--- src/rtl/rv_lsu.sv ---
// rv_lsu: memory-access pipeline stage.
//
// This stage takes the execute-stage outputs and handles one op at a time.
//   - Non-memory ops: the writeback bundle appears one cycle after the op is accepted.
//   - Aligned loads and stores: the op is registered and the stage issues a single
//     outstanding request on the data bus. It holds that request until the bus acks
//     or the transfer times out. Load data is aligned and extended before writeback.
//   - Misaligned accesses and bus timeouts: the stage gives a one-cycle fault pulse
//     and does no writeback.
//
// Ports:
//   i_clk, i_reset        clock, asynchronous active-high reset
//   i_flush               kill the presented op (IDLE) or the in-flight one (BUS)
//   i_load / i_store      op class; i_reg_write / i_rd / i_result for writeback
//   i_addr / i_wdata /    effective address, lane-aligned store data,
//   i_wsel / i_funct3     byte enables, access size and sign
//   o_ready               stage can accept an op this cycle
//   o_dbus_*              request/ack data bus (word address, byte enables, data)
//   i_dbus_ack/_rdata     transfer complete; read data valid with ack
//   o_reg_write/o_rd/     registered writeback bundle
//   o_result
//   o_fault               one-cycle pulse on misalignment or bus timeout
module rv_lsu #(
   parameter int unsigned TIMEOUT_CYCLES = 255,
   parameter int unsigned CNT_BITS       = 8
) (
   input  logic        i_clk,
   input  logic        i_reset,
   input  logic        i_flush,
   input  logic        i_load,
   input  logic        i_store,
   input  logic        i_reg_write,
   input  logic [4:0]  i_rd,
   input  logic [31:0] i_result,
   input  logic [31:0] i_addr,
   input  logic [31:0] i_wdata,
   input  logic [3:0]  i_wsel,
   input  logic [2:0]  i_funct3,
   output logic        o_ready,
   output logic        o_dbus_req,
   output logic        o_dbus_we,
   output logic [31:0] o_dbus_addr,
   output logic [3:0]  o_dbus_wsel,
   output logic [31:0] o_dbus_wdata,
   input  logic        i_dbus_ack,
   input  logic [31:0] i_dbus_rdata,
   output logic        o_reg_write,
   output logic [4:0]  o_rd,
   output logic [31:0] o_result,
   output logic        o_fault
);

   typedef enum logic {IDLE = 1'b0, BUS = 1'b1} state_t;

   // Counter value seen during the last permitted bus cycle. With this value the
   // request stays high for exactly TIMEOUT_CYCLES cycles.
   localparam logic [CNT_BITS-1:0] CNT_LAST =
      CNT_BITS'(TIMEOUT_CYCLES == 0 ? 0 : TIMEOUT_CYCLES - 1);

   state_t state, state_next;

   logic [31:0]         req_addr;
   logic [31:0]         req_wdata;
   logic [3:0]          req_wsel;
   logic                req_we;
   logic [2:0]          req_funct3;
   logic [1:0]          req_off;
   logic [4:0]          req_rd;
   logic                killed;
   logic [CNT_BITS-1:0] cnt;

   logic accept;
   logic is_mem;
   logic misaligned;
   logic timeout;
   logic kill_now;

   assign accept   = (state == IDLE) && !i_flush;
   assign is_mem   = i_load | i_store;
   assign timeout  = (TIMEOUT_CYCLES != 0) && (cnt == CNT_LAST);
   // A flush in the ack or timeout cycle must already suppress that completion.
   assign kill_now = killed | i_flush;

   always_comb begin
      case (i_funct3[1:0])
         2'b01:   misaligned = i_addr[0];
         2'b10:   misaligned = |i_addr[1:0];
         default: misaligned = 1'b0;
      endcase
   end

   // Pick the addressed byte or half-word out of the read word, then sign-extend it
   // (funct3[2]=0) or zero-extend it (funct3[2]=1).
   function automatic logic [31:0] align_load(input logic [31:0] word,
                                              input logic [2:0]  f3,
                                              input logic [1:0]  off);
      logic [7:0]  b;
      logic [15:0] h;
      case (off)
         2'd0:    b = word[7:0];
         2'd1:    b = word[15:8];
         2'd2:    b = word[23:16];
         default: b = word[31:24];
      endcase
      h = off[1] ? word[31:16] : word[15:0];
      case (f3[1:0])
         2'b00:   return {{24{b[7] & ~f3[2]}}, b};
         2'b01:   return {{16{h[15] & ~f3[2]}}, h};
         default: return word;
      endcase
   endfunction

   // NOTE: state updates use non-blocking assignments. That way every flop samples the
   // values from before the edge, whatever order the processes are evaluated in.
   always_ff @(posedge i_clk or posedge i_reset) begin
      if (i_reset) state <= IDLE;
      else         state <= state_next;
   end

   // NOTE: state_next is given its default first. If it were not assigned on every
   // path, synthesis would infer a latch.
   always_comb begin
      state_next = state;
      case (state)
         IDLE: if (accept && is_mem && !misaligned) state_next = BUS;
         BUS:  if (i_dbus_ack || timeout)           state_next = IDLE;
      endcase
   end

   always_ff @(posedge i_clk or posedge i_reset) begin
      if (i_reset) begin
         req_addr    <= '0;
         req_wdata   <= '0;
         req_wsel    <= '0;
         req_we      <= 1'b0;
         req_funct3  <= '0;
         req_off     <= '0;
         req_rd      <= '0;
         killed      <= 1'b0;
         cnt         <= '0;
         o_reg_write <= 1'b0;
         o_rd        <= '0;
         o_result    <= '0;
         o_fault     <= 1'b0;
      end else begin
         // Writeback and fault are single-cycle unless something completes this edge.
         o_reg_write <= 1'b0;
         o_rd        <= '0;
         o_result    <= '0;
         o_fault     <= 1'b0;
         case (state)
            IDLE: begin
               if (accept) begin
                  if (!is_mem) begin
                     o_reg_write <= i_reg_write;
                     o_rd        <= i_rd;
                     o_result    <= i_result;
                  end else if (misaligned) begin
                     o_fault <= 1'b1;
                  end else begin
                     req_addr   <= {i_addr[31:2], 2'b00};
                     req_wdata  <= i_wdata;
                     req_wsel   <= i_store ? i_wsel : 4'hF;
                     req_we     <= i_store;
                     req_funct3 <= i_funct3;
                     req_off    <= i_addr[1:0];
                     req_rd     <= i_rd;
                     killed     <= 1'b0;
                     cnt        <= '0;
                  end
               end
            end
            BUS: begin
               cnt    <= cnt + 1'b1;
               killed <= kill_now;
               // An ack takes priority over a timeout that expires in the same cycle.
               if (i_dbus_ack) begin
                  if (!req_we && !kill_now) begin
                     o_reg_write <= 1'b1;
                     o_rd        <= req_rd;
                     o_result    <= align_load(i_dbus_rdata, req_funct3, req_off);
                  end
               end else if (timeout) begin
                  o_fault <= !kill_now;
               end
            end
         endcase
      end
   end

   assign o_ready    = (state == IDLE);
   assign o_dbus_req = (state == BUS);
   // The bus fields are gated by the request. Outside a transfer they read as zero,
   // so stale values from the previous transfer do not show.
   assign o_dbus_we    = o_dbus_req & req_we;
   assign o_dbus_addr  = o_dbus_req ? req_addr  : '0;
   assign o_dbus_wsel  = o_dbus_req ? req_wsel  : '0;
   assign o_dbus_wdata = o_dbus_req ? req_wdata : '0;

endmodule

--- config.mk ---
export PLATFORM = ihp-sg13g2
export DESIGN_NAME = rv_lsu
export DESIGN_NICKNAME = d
export VERILOG_FILES = /design/src/rtl/rv_lsu.sv
export SDC_FILE = /design/constraint.sdc
export NUM_CORES = 1
export LEC_CHECK = 0
export BUFFER_PORTS_ARGS = -buffer_cell sg13g2_buf_2
export CORE_ASPECT_RATIO = 1.5
export CORE_MARGIN = 17
export CORE_UTILIZATION = 50
export DETAILED_ROUTE_END_ITERATION = 8
export MAX_ROUTING_LAYER = Metal4
export PLACE_DENSITY = 0.8
export RECOVER_POWER = 100
export SYNTH_ARGS = -nofsm -noshare
export SYNTH_HDL_FRONTEND = slang
export SYNTH_SLANG_ARGS = --single-unit
--- constraint.sdc ---
create_clock -name i_clk -period 3.6 [get_ports i_clk]
set_input_delay 0.36 -clock i_clk [delete_from_list [all_inputs] [get_ports i_clk]]
set_output_delay 0.36 -clock i_clk [all_outputs]
set_load 0.01 [all_outputs]
--- ihp-sg13g2_excerpts/config.mk ---
# From ihp-sg13g2/config.mk (excerpt)
# A value set with ?= is a default, which the design's own settings replace.
export DONT_USE_CELLS += \
sg13g2_lgcp_1 \
sg13g2_sighold \
sg13g2_slgcp_1 \
sg13g2_dfrbp_2
export CORE_MARGIN ?= 17.5
export PLACE_DENSITY ?= 0.65
export MIN_ROUTING_LAYER    ?= Metal2
export MAX_ROUTING_LAYER    ?= Metal5
--- ihp-sg13g2_excerpts/tech.lef ---
# From ihp-sg13g2/lef/sg13g2_tech.lef (excerpt)
LAYER Metal1
  TYPE ROUTING ;
  DIRECTION HORIZONTAL ;
  PITCH 0.42 ;
  WIDTH 0.16 ;
END Metal1
LAYER Metal2
  TYPE ROUTING ;
  DIRECTION VERTICAL ;
  PITCH 0.48 ;
  WIDTH 0.20 ;
END Metal2
LAYER Metal3
  TYPE ROUTING ;
  DIRECTION HORIZONTAL ;
  PITCH 0.42 ;
  WIDTH 0.20 ;
END Metal3
LAYER Metal4
  TYPE ROUTING ;
  DIRECTION VERTICAL ;
  PITCH 0.48 ;
  WIDTH 0.20 ;
END Metal4
LAYER Metal5
  TYPE ROUTING ;
  DIRECTION HORIZONTAL ;
  PITCH 0.42 ;
  WIDTH 0.20 ;
END Metal5
# From ihp-sg13g2/lef/sg13g2_stdcell.lef (excerpt)
SITE CoreSite
  CLASS CORE ;
  SIZE 0.48 BY 3.78 ;
END CoreSite
--- ihp-sg13g2_excerpts/setRC.tcl ---
# From ihp-sg13g2/setRC.tcl (excerpt)
# Resistance in kohm and capacitance in pF, per um of wire. Final timing uses extracted values instead.
set_layer_rc -layer Metal2 -resistance 2.53519E-03 -capacitance 1.69121E-04
set_layer_rc -layer Metal3 -resistance 1.54329E-03 -capacitance 1.82832E-04
set_layer_rc -layer Metal4 -resistance 6.31424E-04 -capacitance 1.66454E-04
set_layer_rc -layer Metal5 -resistance 6.84051E-04 -capacitance 8.57431E-05
set_wire_rc -signal -resistance 2.07259E-03 -capacitance 1.73072E-04
set_wire_rc -clock -resistance 2.48603E-03 -capacitance 1.44812E-04
--- ihp-sg13g2_excerpts/cells.lib ---
/* Excerpt of the cell library that the flow read, with its values unchanged. Cells: for some kinds
   of gate, the type with the most total area after synthesis of run 1. Some cells of the worst
   setup path after synthesis of run 1 are included. Delay tables are given for some arcs of that
   path, cut to the rows and columns near its slews and loads. Where several tables fit an arc's
   edges, the slowest sets its delay; tables that set no delay on this path are left out. Everything
   else is left out. */
/* ihp-sg13g2/lib/sg13g2_stdcell_typ_1p20V_25C.lib */
library (sg13g2_stdcell_typ_1p20V_25C) {
  delay_model : table_lookup;
  capacitive_load_unit (1,pf);
  leakage_power_unit : "1pW";
  time_unit : "1ns";
  voltage_unit : "1V";
  nom_temperature : 25;
  nom_voltage : 1.2;
  operating_conditions (sg13g2_stdcell_typ_1p20V_25C) {
    process : 1;
    temperature : 25;
    voltage : 1.2;
  }
  lu_table_template (TIMING_DELAY_7x7ds1) {
    variable_1 : input_net_transition;
    variable_2 : total_output_net_capacitance;
  }
  cell (sg13g2_and2_1) {
    area : 9.072;
    cell_leakage_power : 137.61;
    pin (X) {
      direction : "output";
      function : "(A*B)";
    }
    pin (A) {
      direction : "input";
      capacitance : 0.00254256;
    }
    pin (B) {
      direction : "input";
      capacitance : 0.00253612;
    }
  }
  cell (sg13g2_buf_16) {
    area : 45.36;
    pin (X) {
      direction : "output";
      function : "A";
      timing () {
        related_pin : "A";
        timing_sense : positive_unate;
        timing_type : combinational;
        cell_rise (TIMING_DELAY_7x7ds1) {
          index_1 ("0.0186, 0.0966");
          index_2 ("0.001, 0.3744");
          values ( \
            "0.0559696, 0.129942", \
            "0.09361, 0.168776" \
          );
        }
      }
    }
    pin (A) {
      direction : "input";
      capacitance : 0.0170499;
    }
  }
  cell (sg13g2_buf_4) {
    area : 14.5152;
    pin (X) {
      direction : "output";
      function : "A";
      timing () {
        related_pin : "A";
        timing_sense : positive_unate;
        timing_type : combinational;
        cell_rise (TIMING_DELAY_7x7ds1) {
          index_1 ("0.0186, 0.0966, 0.174");
          index_2 ("0.001, 0.0936, 0.156");
          values ( \
            "0.0708627, 0.146472, 0.190494", \
            "0.112562, 0.189354, 0.233147", \
            "0.142069, 0.221334, 0.264958" \
          );
        }
      }
    }
    pin (A) {
      direction : "input";
      capacitance : 0.00370215;
    }
  }
  cell (sg13g2_dfrbpq_1) {
    area : 48.9888;
    cell_leakage_power : 510.516;
    pin (Q) {
      direction : "output";
      function : "IQ";
    }
    pin (CLK) {
      direction : "input";
      capacitance : 0.00276968;
    }
    pin (D) {
      direction : "input";
      capacitance : 0.00141962;
    }
    pin (RESET_B) {
      direction : "input";
      capacitance : 0.00508666;
    }
    ff (IQ,IQN) {
      clear : "RESET_B'";
      clocked_on : "CLK";
      next_state : "D";
    }
  }
  cell (sg13g2_mux2_1) {
    area : 18.144;
    cell_leakage_power : 246.339;
    pin (X) {
      direction : "output";
      function : "(!S*A0)+(S*A1)";
      timing () {
        related_pin : "S";
        timing_sense : negative_unate;
        timing_type : combinational;
        when : "(A0 * !A1)";
        cell_fall (TIMING_DELAY_7x7ds1) {
          index_1 ("0.0186, 0.0966");
          index_2 ("0.001, 0.0234");
          values ( \
            "0.138607, 0.204684", \
            "0.171992, 0.237997" \
          );
        }
      }
    }
    pin (A0) {
      direction : "input";
      capacitance : 0.00278055;
    }
    pin (A1) {
      direction : "input";
      capacitance : 0.00288461;
    }
    pin (S) {
      direction : "input";
      capacitance : 0.00505031;
    }
  }
  cell (sg13g2_nor2_1) {
    area : 7.2576;
    pin (Y) {
      direction : "output";
      function : "!(A+B)";
      timing () {
        related_pin : "A";
        timing_sense : negative_unate;
        timing_type : combinational;
        cell_rise (TIMING_DELAY_7x7ds1) {
          index_1 ("0.0186, 0.0966");
          index_2 ("0.001, 0.0234");
          values ( \
            "0.0419479, 0.172917", \
            "0.0656106, 0.20404" \
          );
        }
      }
    }
    pin (A) {
      direction : "input";
      capacitance : 0.00304068;
    }
    pin (B) {
      direction : "input";
      capacitance : 0.00291906;
    }
  }
  cell (sg13g2_o21ai_1) {
    area : 9.072;
    pin (Y) {
      direction : "output";
      function : "!((A1+A2)*B1)";
      timing () {
        related_pin : "A1";
        timing_sense : negative_unate;
        timing_type : combinational;
        cell_rise (TIMING_DELAY_7x7ds1) {
          index_1 ("0.0186, 0.0966");
          index_2 ("0.001, 0.0234, 0.039");
          values ( \
            "0.0668415, 0.223627, 0.330984", \
            "0.0953483, 0.256032, 0.363672" \
          );
        }
      }
      timing () {
        related_pin : "A2";
        timing_sense : negative_unate;
        timing_type : combinational;
        cell_fall (TIMING_DELAY_7x7ds1) {
          index_1 ("0.0186, 0.0966");
          index_2 ("0.001, 0.0234, 0.039");
          values ( \
            "0.0393224, 0.133673, 0.19786", \
            "0.0625656, 0.168741, 0.233757" \
          );
        }
      }
    }
    pin (A1) {
      direction : "input";
      capacitance : 0.00337155;
    }
    pin (A2) {
      direction : "input";
      capacitance : 0.0033406;
    }
    pin (B1) {
      direction : "input";
      capacitance : 0.00320963;
    }
  }
}
### Use of the excerpt's cells after synthesis of run 1

Instances and area:

| library cell | number | total area (µm²) |
|---|---|---|
| dfrbpq_1 | 126 | 6172.6 |
| mux2_1 | 86 | 1560.4 |
| and2_1 | 72 | 653.2 |
| buf_16 | 6 | 272.2 |
| o21ai_1 | 25 | 226.8 |
| buf_4 | 7 | 101.6 |
| nor2_1 | 12 | 87.1 |
| other types (26) | 186 | 1848.0 |
| total | 520 | 10921.9 |

### Slew, load and delay along the worst setup path after synthesis of run 1

No wires, ideal clock.

| start of the path | value |
|---|---|
| path type | input-to-reg |
| arrival at the input port | 0.3600 ns |

Arcs:

| library cell | timing arc | edges | slew at the input (ns) | fanout | load capacitance (pF) | cell delay (ns) |
|---|---|---|---|---|---|---|
| o21ai_1 | A1 -> Y | fall -> rise | 0.0000 | 1 | 0.0035 | 0.0776 |
| o21ai_1 | A2 -> Y | rise -> fall | 0.0703 | 4 | 0.0128 | 0.1083 |
| nor2_1 | A -> Y | fall -> rise | 0.0911 | 1 | 0.0039 | 0.0815 |
| buf_4 | A -> X | rise -> rise | 0.0599 | 4 | 0.0289 | 0.1159 |
| buf_16 | A -> X | rise -> rise | 0.0470 | 10 | 0.1122 | 0.0918 |
| buf_16 | A -> X | rise -> rise | 0.0426 | 10 | 0.0510 | 0.0775 |
| mux2_1 | S -> X | rise -> fall | 0.0276 | 1 | 0.0014 | 0.1437 |

| end of the path | value |
|---|---|
| arrival time | 1.0564 ns |
| required time | 3.4778 ns |
| slack | 2.4213 ns |

==> run metrics, run 1 <==
sequential fraction of the synthesis area=56.5%; Mapped Cells=between 500 and 600; Std-Cell Rows=47; CP startpoint kind=flop; number of global-route vias before repair=~5200; number of H-tree levels=5; complex-gate fraction of the synthesized area=under 10%; HPWL Detailed=20700 um; Reg clk slew, reported paths=0.03 ns; Slew Limit Fails=0; largest family of logic cells by synthesized area=multiplexers; MaxCap Viol Count=0; top post-synthesis cells by count=dfrbpq_1, mux2_1, and2_1; Final Instance Count excl. Fillers=roughly 850; Worst-Margin Slew=0.396 ns; antenna-violating nets left=0; Final setup viols=0; top cells by area, synth=dfrbpq_1, mux2_1, and2_1; Comb power frac=13.6%; Initial Util=between 50% and 60%; Tmin final=between 1.5 and 2 ns; Metal2 WL=~13000 um; Tapcells=0; FMAX=544 MHz; clock buffer depth=3; CTS Sinks=126; Rel. slew slack=84.2%; xor and xnor fraction of the mapped netlist area=0.532%; worst min path class=primary input to flop; Critical Path RT=around 3.2 ns; crit share post-route=51.0%; worst skew pair latency=0.36 ns; root buffer cell=buf_8; cell-internal power=0.00392 W; share of cells above drive strength 1=a little under a quarter; synthesized area=0.0109 mm^2; clock skew=0.00569 ns; PortBufs=254; number of buffers created by CTS=a little under 50; CTS tree=built; status=complete, but fails checks; Final GP Congestion=0.760; PnR worst setup slack=1.76 ns; DP Area=0.0130 mm^2; unique cell type count in the Yosys netlist=33; post-synthesis register bit count=126; Layout Area Growth over Synthesis=31.3%; placed cell count=794; Metal3 wire length=between 10000 and 15000 um; Yosys top cell by area=dfrbpq_1; WL per Instance=between 20 and 30 um; Setup Fix Bufs, Post-CTS=0; Setup crit end kind=output port; Clk pwr share=37.7%; top-count cell post-synth=dfrbpq_1; largest net degree at the start of global routing=17; share of the synthesized area in the top cell type=56.5%; max-fanout violation count=1; post-CTS sizing=0; maximum VDD drop=around 6.5 mV; routed vias/inst=5.80; DRC Markers=0; simple-gate share of the synthesized area=14.1%; core area=0.0213 mm^2; routed vias=4898; Net Sw Frac=19.0%; Final #Nets=~1000; n_diodes=0; power per cell area=338 mW/mm^2; die area=0.0333 mm^2; total global-route track usage=14.1%; post-synthesis mux area share=14.6%; first-pass detailed-route iteration total=4; Starting DRT DRC Count=238; Non-Filler Cell Area, Final=0.0143 mm^2; Hold-fix buffers, CTS=0; CP Max Fanout=8; CP arrival=roughly 1.5 ns; P_sw=0.000921 W; share of power burned in registers=48.7%; Post-Place Worst Slack=roughly 1.7 ns; Fillers=approximately 1000; Synth Area per Inst=21.0 um^2; die span in x=155 um; Syn. warnings=1; WL Metal4=724 um; io pins=257; first-pass GRT wire length=37900 um; Die Y=215 um; Main synth FF type=dfrbpq_1; TNS Setup=0 ns; CP Class=flop to output port; Pleak=545 nW; Final Hold Vio Count=0; grt ovf=0; RSZ-0062 raised after global routing=false; initial antenna violation count=0; Post-Route WL=roughly 25000 um; failing checks=max-fanout violations
-- worst paths after layout --
path,startpoint,to,slack (ns),cells after the start
min,i_result[8],o_result[8],0.16,3
max in group asynchronous,i_reset,req_addr[4],2.29,6
min in group asynchronous,i_reset,req_wdata[15],0.37,2
min reg2reg,killed,killed,0.30,2
max,o_dbus_req,o_dbus_addr[15],1.76,6
max reg2reg,o_dbus_req,req_addr[11],1.93,7
-- power by group through the flow --
stage	logic, W	clock network, W	registers (W)
floorplan	0.000484	0	0.00234
global placement	0.000667	0	0.00236
detailed placement	0.000690	0	0.00237
CTS	0.000691	0.00184	0.00236
global route	0.000720	0.00192	0.00238
finish	0.000660	0.00182	0.00236
-- flip-flops by register name (all words and copies together) (netlist names) --
register,flops
req_wdata,32
req_rd,5
o_rd,5
killed,1
o_fault,1
req_funct3,3
o_dbus_req,1
req_wsel,4
req_off,2
cnt,8
o_reg_write,1
req_addr,30
req_we,1
o_result,32
-- routing by layer --
metal	track usage, %	up-vias	part of all wire (%)
Metal1	-	2541	-
Metal2	26.2	2233	53
Metal3	15.6	124	45
Metal4	0.0412	0	2.9
Metal5	-	-	0
-- area by class of cell --
class	instances	area [um^2]	share of cell area [%]
flip-flops and latches	126	6170	43.0
multi-input cells	340	4030	28.1
repair buffers	316	2560	17.8
clock buffers	49	1500	10.5
inverters	10	54.4	0.379
tie cells	2	14.5	0.101
clock inverters	2	10.9	0.0759
-- critical path: stages, from the launching register on --
cell	delay, ns
dfrbpq_1	0.19
buf_1	0.17
buf_1	0.18
buf_1	0.18
buf_1	0.18
and2_1	0.12
buf_1	0.10
-- per-stage QoR --
stage | utilization, % | hold WS (ns) | power, W
2_1_floorplan | - | 0.260 | 0.00282
3_3_place_gp | 61.2 | 0.273 | 0.00303
3_5_place_dp | 61.2 | 0.296 | 0.00306
4_1_cts | 68.3 | 0.146 | 0.00490
5_1_grt | 67.3 | 0.138 | 0.00502
6_report | 67.3 | 0.158 | 0.00484
-- logic make-up after synthesis --
| logic type | after synthesis |
|---|---|
| AND/OR/NAND/NOR | 173 |
| multiplexers | 87 |
| AO/OA/AOI/OAI | 76 |
| other | 1 |
| XOR/XNOR | 4 |
| flip-flops | 126 |
| buffers and inverters | 53 |
-- cells in the final DEF, fill, tap and decap left out, types with 9 or more instances in the layout --
master    netlist  layout
nand2b_1        9       9
buf_1          16     171
dfrbpq_1      126     126
a21o_1         11      11
a221oi_1       14      14
nor2b_1        11      11
inv_1          10      12
and2_1         72      72
buf_2          12     145
a22oi_1        22      22
nand2_1        39      39
o21ai_1        25      25
nor2_1         12      13
mux2_1         86      86
buf_8           2      33
buf_16          6      16
No activity file was read; power rests on OpenSTA's default activity.
==> run 2, diff against run 1 <==
==> constraint.sdc (replaced) <==
create_clock -name i_clk -period 1.7 [get_ports i_clk]
set_input_delay 0.17 -clock i_clk [delete_from_list [all_inputs] [get_ports i_clk]]
set_output_delay 0.17 -clock i_clk [all_outputs]
set_load 0.01 [all_outputs]
==> run 2 against run 1 <==
Compared with the run above:
- the run still ends with max-fanout violations unresolved
- largest power group unchanged
- flip-flop and latch count did not move
- clock power rose by 110%
- critical path depth fell by 1
- clock skew rose by 0.0035 ns
- largest cell class unchanged
- count of clock-buffer cells in the layout did not move
==> run metrics, run 2 (same netlist as run 1, synthesis figures left out) <==
WL per Instance=30.4 um (was 29.8 um); number of buffers created by CTS=49 (unchanged); die span in x=155 um (unchanged); most frequent cells in the layout=buf_1, buf_2, dfrbpq_1 (unchanged); total global-route track usage=15.3% (was 14.1%); antenna-violating nets left=0 (unchanged); Worst-Margin Slew=0.403 ns (was 0.396 ns); Slew Limit Fails=0 (unchanged); CTS tree=built (unchanged); maximum VDD drop=9.41 mV (was 6.46 mV); Std-Cell Rows=47 (unchanged); status=complete, but fails checks (unchanged); Final #Nets=1076 (was 992); CP Max Fanout=8 (unchanged); first-pass detailed-route iteration total=5 (was 4); Starting DRT DRC Count=452 (was 238); CP arrival=1.43 ns (was 1.48 ns); Final GP Congestion=0.786 (was 0.760); worst skew pair latency=0.36 ns (about the same); Final Util=73.6% (was 67.3%); power per cell area=664 mW/mm^2 (was 338 mW/mm^2); RSZ-0062 raised after global routing=false (unchanged); Reg clk slew, reported paths=0.02 ns (was 0.03 ns); first-pass GRT wire length=41400 um (was 37900 um); routed vias=5475 (was 4898); number of global-route vias before repair=5612 (was 5157); Tapcells=0 (unchanged); grt ovf=0 (unchanged); Post-Route WL=28200 um (was 25200 um); Setup crit end kind=output port (unchanged); crit share post-route=93.9%; Rel. slew slack=83.9% (was 84.2%); n_diodes=0 (unchanged); Critical Path RT=1.53 ns (was 3.24 ns); Final Hold Vio Count=0 (unchanged); HPWL Detailed=20900 um (was 20700 um); Post-Place Worst Slack=0.345 ns (was 1.72 ns); CTS Sinks=126 (unchanged); clock skew=0.00914 ns (was 0.00569 ns); number of H-tree levels=5 (unchanged); Layout Area Growth over Synthesis=43.7% (was 31.3%); io pins=257 (unchanged); Final setup viols=0 (unchanged); initial antenna violation count=0 (unchanged); DRC Markers=0 (unchanged); routed vias/inst=5.89 (was 5.80); Tmin final=between 1.5 and 2 ns; root buffer cell=buf_8 (unchanged); clock buffer depth=3 (unchanged); Setup Fix Bufs, Post-CTS=0 (unchanged); PnR worst setup slack=0.103 ns (was 1.76 ns); TNS Setup=0 ns (unchanged); Pleak=504 nW (was 545 nW); FMAX=626 MHz; worst min path class=primary input to flop (unchanged); Initial Util=51.2% (unchanged); share of cells above drive strength 1=21.6% (was 23.2%); MaxCap Viol Count=0 (unchanged); Die Y=215 um (unchanged); max-fanout violation count=1 (unchanged); failing checks=max-fanout violations (unchanged); core area=0.0213 mm^2 (unchanged); CP Class=flop to output port (unchanged); largest net degree at the start of global routing=17 (unchanged); registers with the most flip-flops=o_result x32, req_wdata x32, req_addr x30 (unchanged); PortBufs=254 (unchanged); CP startpoint kind=flop (unchanged); commonest non-fill, non-tap cell in the layout=buf_1 (unchanged); die area=0.0333 mm^2 (unchanged)
[run 2: cell count changes in the layout (fill, tap and decap cells not counted)]
cell and delta:
buf_2 +4, nor2b_2 -1, nor2b_1 +1, dlygate4sd3_1 +79, nor3_1 -1, buf_8 +1
nor3_2 +1
[run 2: layout make-up]
type                            instances  area, um^2
Inverter                               10        54.4
Clock buffer                           49        1500
Clock inverter                          2        10.9
Multi-Input combinational cell        340        4040
Timing Repair Buffer                  400        3910
Fill cell                             896        5620
Tie cell                                2        14.5
Sequential cell                       126        6170
[run 2: path summary, 6_finish.rpt]
path	slack [ns]	to	from	cells past startpoint
worst max-delay path	0.10	o_dbus_addr[26]	o_dbus_req	5
worst min-delay path	0.01	req_addr[31]	i_addr[31]	2
worst max register to register	0.11	o_result[25]	o_dbus_req	7
worst min register to register	0.30	killed	killed	2
max in group asynchronous	0.99	req_rd[0]	i_reset	4
min in group asynchronous	0.18	cnt[4]	i_reset	2
[run 2: per-stage QoR]
step	std cells	area, um^2	hold slack, ns	power (W)
2_1_floorplan	521	10900	0.260	0.00596
3_3_place_gp	799	13100	0.271	0.00643
3_5_place_dp	799	13100	0.297	0.00650
4_1_cts	910	15600	0.000467	0.0105
5_1_grt	929	15700	0.000555	0.0108
6_report	929	15700	0.0122	0.0104
[run 2: power by group]
| part | switching (W) | internal [W] |
|---|---|---|
| Combinational | 0.000694 | 0.000853 |
| Clock | 0.00110 | 0.00278 |
| Sequential | 0.000230 | 0.00477 |
| Total | 0.00202 | 0.00841 |
[run 2: what timing repair did]
item / in CTS / in global routing
gates resized for setup: 0 / 0
endpoints found under the hold margin: 62 / 19
hold buffers: 60 / 19
[run 2: critical path, cell delays in order, from the launching register on]
cell      delay, ns
dfrbpq_1       0.22
buf_1          0.22
buf_1          0.20
buf_1          0.19
and2_1         0.14
buf_1          0.11
[run 2: metal layers]
layer / wire [um] / part of all wire [%] / GRT usage [%]
Metal5: 0 / 0 / -
Metal4: 1310 / 4.7 / 0.330
Metal3: 11700 / 41 / 15.7
Metal2: 15300 / 54 / 29.8
==> run 3, diff against run 2 <==
--- a/config.mk
+++ b/config.mk
@@ -9,10 +9,12 @@
 export CORE_ASPECT_RATIO = 1.5
 export CORE_MARGIN = 17
 export CORE_UTILIZATION = 50
+export CTS_BUF_LIST = sg13g2_buf_16
 export DETAILED_ROUTE_END_ITERATION = 8
 export MAX_ROUTING_LAYER = Metal4
 export PLACE_DENSITY = 0.8
 export RECOVER_POWER = 100
+export SKIP_LAST_GASP = 1
 export SYNTH_ARGS = -nofsm -noshare
 export SYNTH_HDL_FRONTEND = slang
 export SYNTH_SLANG_ARGS = --single-unit
==> run 3 against run 2 <==
Compared with the run above:
- the run still ends with max-fanout violations unresolved
- clock skew fell by 0.0042 ns
- utilization fell by 2.8 points
- critical path depth rose by 2
- maximum frequency rose by 5.4%
==> run metrics, run 3 (same netlist as run 1, synthesis figures left out) <==
Layout Area Growth over Synthesis=38.3% (was 43.7%); P_sw=0.00219 W (was 0.00202 W); Comb power frac=11.8% (was 14.8%); grt ovf=0 (unchanged); core area=0.0213 mm^2 (unchanged); Final setup viols=0 (unchanged); routed vias=4952 (was 5475); post-CTS sizing=0 (unchanged); DRC Markers=0 (unchanged); PnR worst setup slack=0.184 ns (was 0.103 ns); R2R Path Start=o_dbus_req (unchanged); CTS Sinks=126 (unchanged); Rel. slew slack=83.5% (was 83.9%); CP startpoint=o_dbus_req (unchanged); die area=0.0333 mm^2 (unchanged); worst min path class=primary input to flop (unchanged); Worst-Margin Slew=0.415 ns (was 0.403 ns); Post-Route WL=25900 um (was 28200 um); Hold-fix buffers, CTS=0 (was 60); clock skew=0.00496 ns (was 0.00914 ns); sequential cell area=0.00617 mm^2 (unchanged); Tmin final=1.52 ns (was 1.60 ns); CP Class=flop to flop (was flop to output port); CP arrival=1.67 ns (was 1.43 ns); Non-Filler Cell Area, Final=0.0151 mm^2 (was 0.0157 mm^2); share of cells above drive strength 1=23.2% (was 21.6%); area of the multi-input gates=0.00403 mm^2 (was 0.00404 mm^2); CP Max Fanout=8 (unchanged); Reg clk slew, reported paths=0.02 ns (about the same); Net Sw Frac=18.4% (was 19.4%); n_diodes=0 (unchanged); HPWL Detailed=20900 um (unchanged); routed vias/inst=5.83 (was 5.89); GRT Max-Usage Layer=Metal2 (unchanged); failing checks=max-fanout violations (unchanged); CP startpoint kind=flop (unchanged); Clk pwr share=46.1% (was 37.2%); Final Instance Count excl. Fillers=850 (was 929); first-pass detailed-route iteration total=4 (was 5); commonest non-fill, non-tap cell in the layout=buf_1 (unchanged); hold path depth=3 (was 2); Initial Util=51.2% (unchanged); die span in x=155 um (unchanged); Slew Limit Fails=0 (unchanged); Post-Place Worst Slack=0.345 ns (unchanged); number of buffers created by CTS=49 (unchanged); worst reg2reg path depth=7 (unchanged); Final #Nets=997 (was 1076); most frequent cells in the layout=buf_1, buf_2, dfrbpq_1 (unchanged); CTS tree=built (unchanged); maximum VDD drop=10.0 mV (was 9.41 mV); GR Util Metal2=27.8% (was 29.8%); share of power burned in registers=42.1% (was 47.9%); MaxCap Viol Count=0 (unchanged); first-pass GRT wire length=39200 um (was 41400 um); TNS Setup=0 ns (unchanged); initial antenna violation count=0 (unchanged); registers with the most flip-flops=o_result x32, req_wdata x32, req_addr x30 (unchanged); CP endpoint=req_rd[3] (was o_dbus_addr[26]); Setup crit end kind=flop (was output port); Starting DRT DRC Count=320 (was 452); Final Hold Vio Count=0 (unchanged); largest net degree at the start of global routing=17 (unchanged); WL per Instance=30.4 um (about the same); status=complete, but fails checks (unchanged); Tapcells=0 (unchanged); number of H-tree levels=5 (unchanged); Die Y=215 um (unchanged); Setup Fix Bufs, Post-CTS=0 (unchanged); cell-internal power=0.00969 W (was 0.00841 W); Metal3 Use GR=15.3% (was 15.7%); Critical Path RT=1.86 ns (was 1.53 ns); PortBufs=254 (unchanged); power per cell area=787 mW/mm^2 (was 664 mW/mm^2); FF-to-FF setup slack=0.18 ns (was 0.11 ns); Final GP Congestion=0.786 (unchanged); max-fanout violation count=1 (unchanged); RSZ-0062 raised after global routing=false (unchanged); io pins=257 (unchanged); Pleak=529 nW (was 504 nW); total global-route track usage=14.5% (was 15.3%); Metal4 GRT Util=0.0825% (was 0.330%); crit share post-route=89.2% (was 93.9%); DP Area=0.0131 mm^2 (unchanged); worst skew pair latency=0.28 ns (was 0.36 ns); clock buffer depth=3 (unchanged); Fillers=952 (was 896); Final Util=70.8% (was 73.6%); Std-Cell Rows=47 (unchanged); placed cell count=799 (unchanged); number of global-route vias before repair=5355 (was 5612); root buffer cell=buf_16 (was buf_8); r2r endpoint=req_rd[3] (was o_result[25]); FMAX=660 MHz (was 626 MHz); antenna-violating nets left=0 (unchanged)
## run 3: cell count changes in the layout (fill, tap and decap cells not counted)
cell,delta
nor2_1,-1
buf_1,+4
nor2_2,+1
dlygate4sd3_1,-79
nor3_1,+1
buf_2,-3
buf_16,+33
buf_8,-34
nor3_2,-1
## run 3: how the worst min path moves through the flow
stage | from | end | slack, ns
after global placement | killed | killed | 0.27
after detailed placement | killed | killed | 0.30
after CTS | i_result[0] | o_result[0] | 0.03
after global routing | i_result[0] | o_result[0] | 0.03
final | i_result[0] | o_result[0] | 0.05
after floorplan | killed | killed | 0.26
## run 3: final cells by class
type	count	share of cell area [%]
sequential	126	40.9
multi-input combinational	340	26.7
timing repair buffer	321	17.2
clock buffer	49	14.7
inverter	10	0.360
tie	2	0.0961
clock inverter	2	0.0721
## run 3: power by group through the flow
| stage | registers (W) | logic (W) | clock network, W |
|---|---|---|---|
| after floorplan | 0.00494 | 0.00102 | 0 |
| after global placement | 0.00501 | 0.00142 | 0 |
| after detailed placement | 0.00502 | 0.00148 | 0 |
| after CTS | 0.00501 | 0.00148 | 0.00552 |
| after global routing | 0.00505 | 0.00153 | 0.00566 |
| final | 0.00500 | 0.00140 | 0.00548 |
## run 3: worst max-delay path: stages (launching register included)
cell,delay [ns]
dfrbpq_1,0.21
nor2_2,0.09
nand2b_1,0.10
nor2_1,0.09
buf_1,0.19
buf_1,0.24
buf_1,0.26
mux2_1,0.22
## run 3: metal layers
metal	routed length (um)	vias to the layer above
Metal1	-	2559
Metal4	580	0
Metal3	11100	100
Metal2	14200	2293
Metal5	0	-
## run 3: stage by stage
stage,power [W],hold WS (ns)
floorplan,0.00596,0.260
global placement,0.00643,0.271
detailed placement,0.00650,0.297
CTS,0.0120,0.0277
global route,0.0122,0.0286
finish,0.0119,0.0539
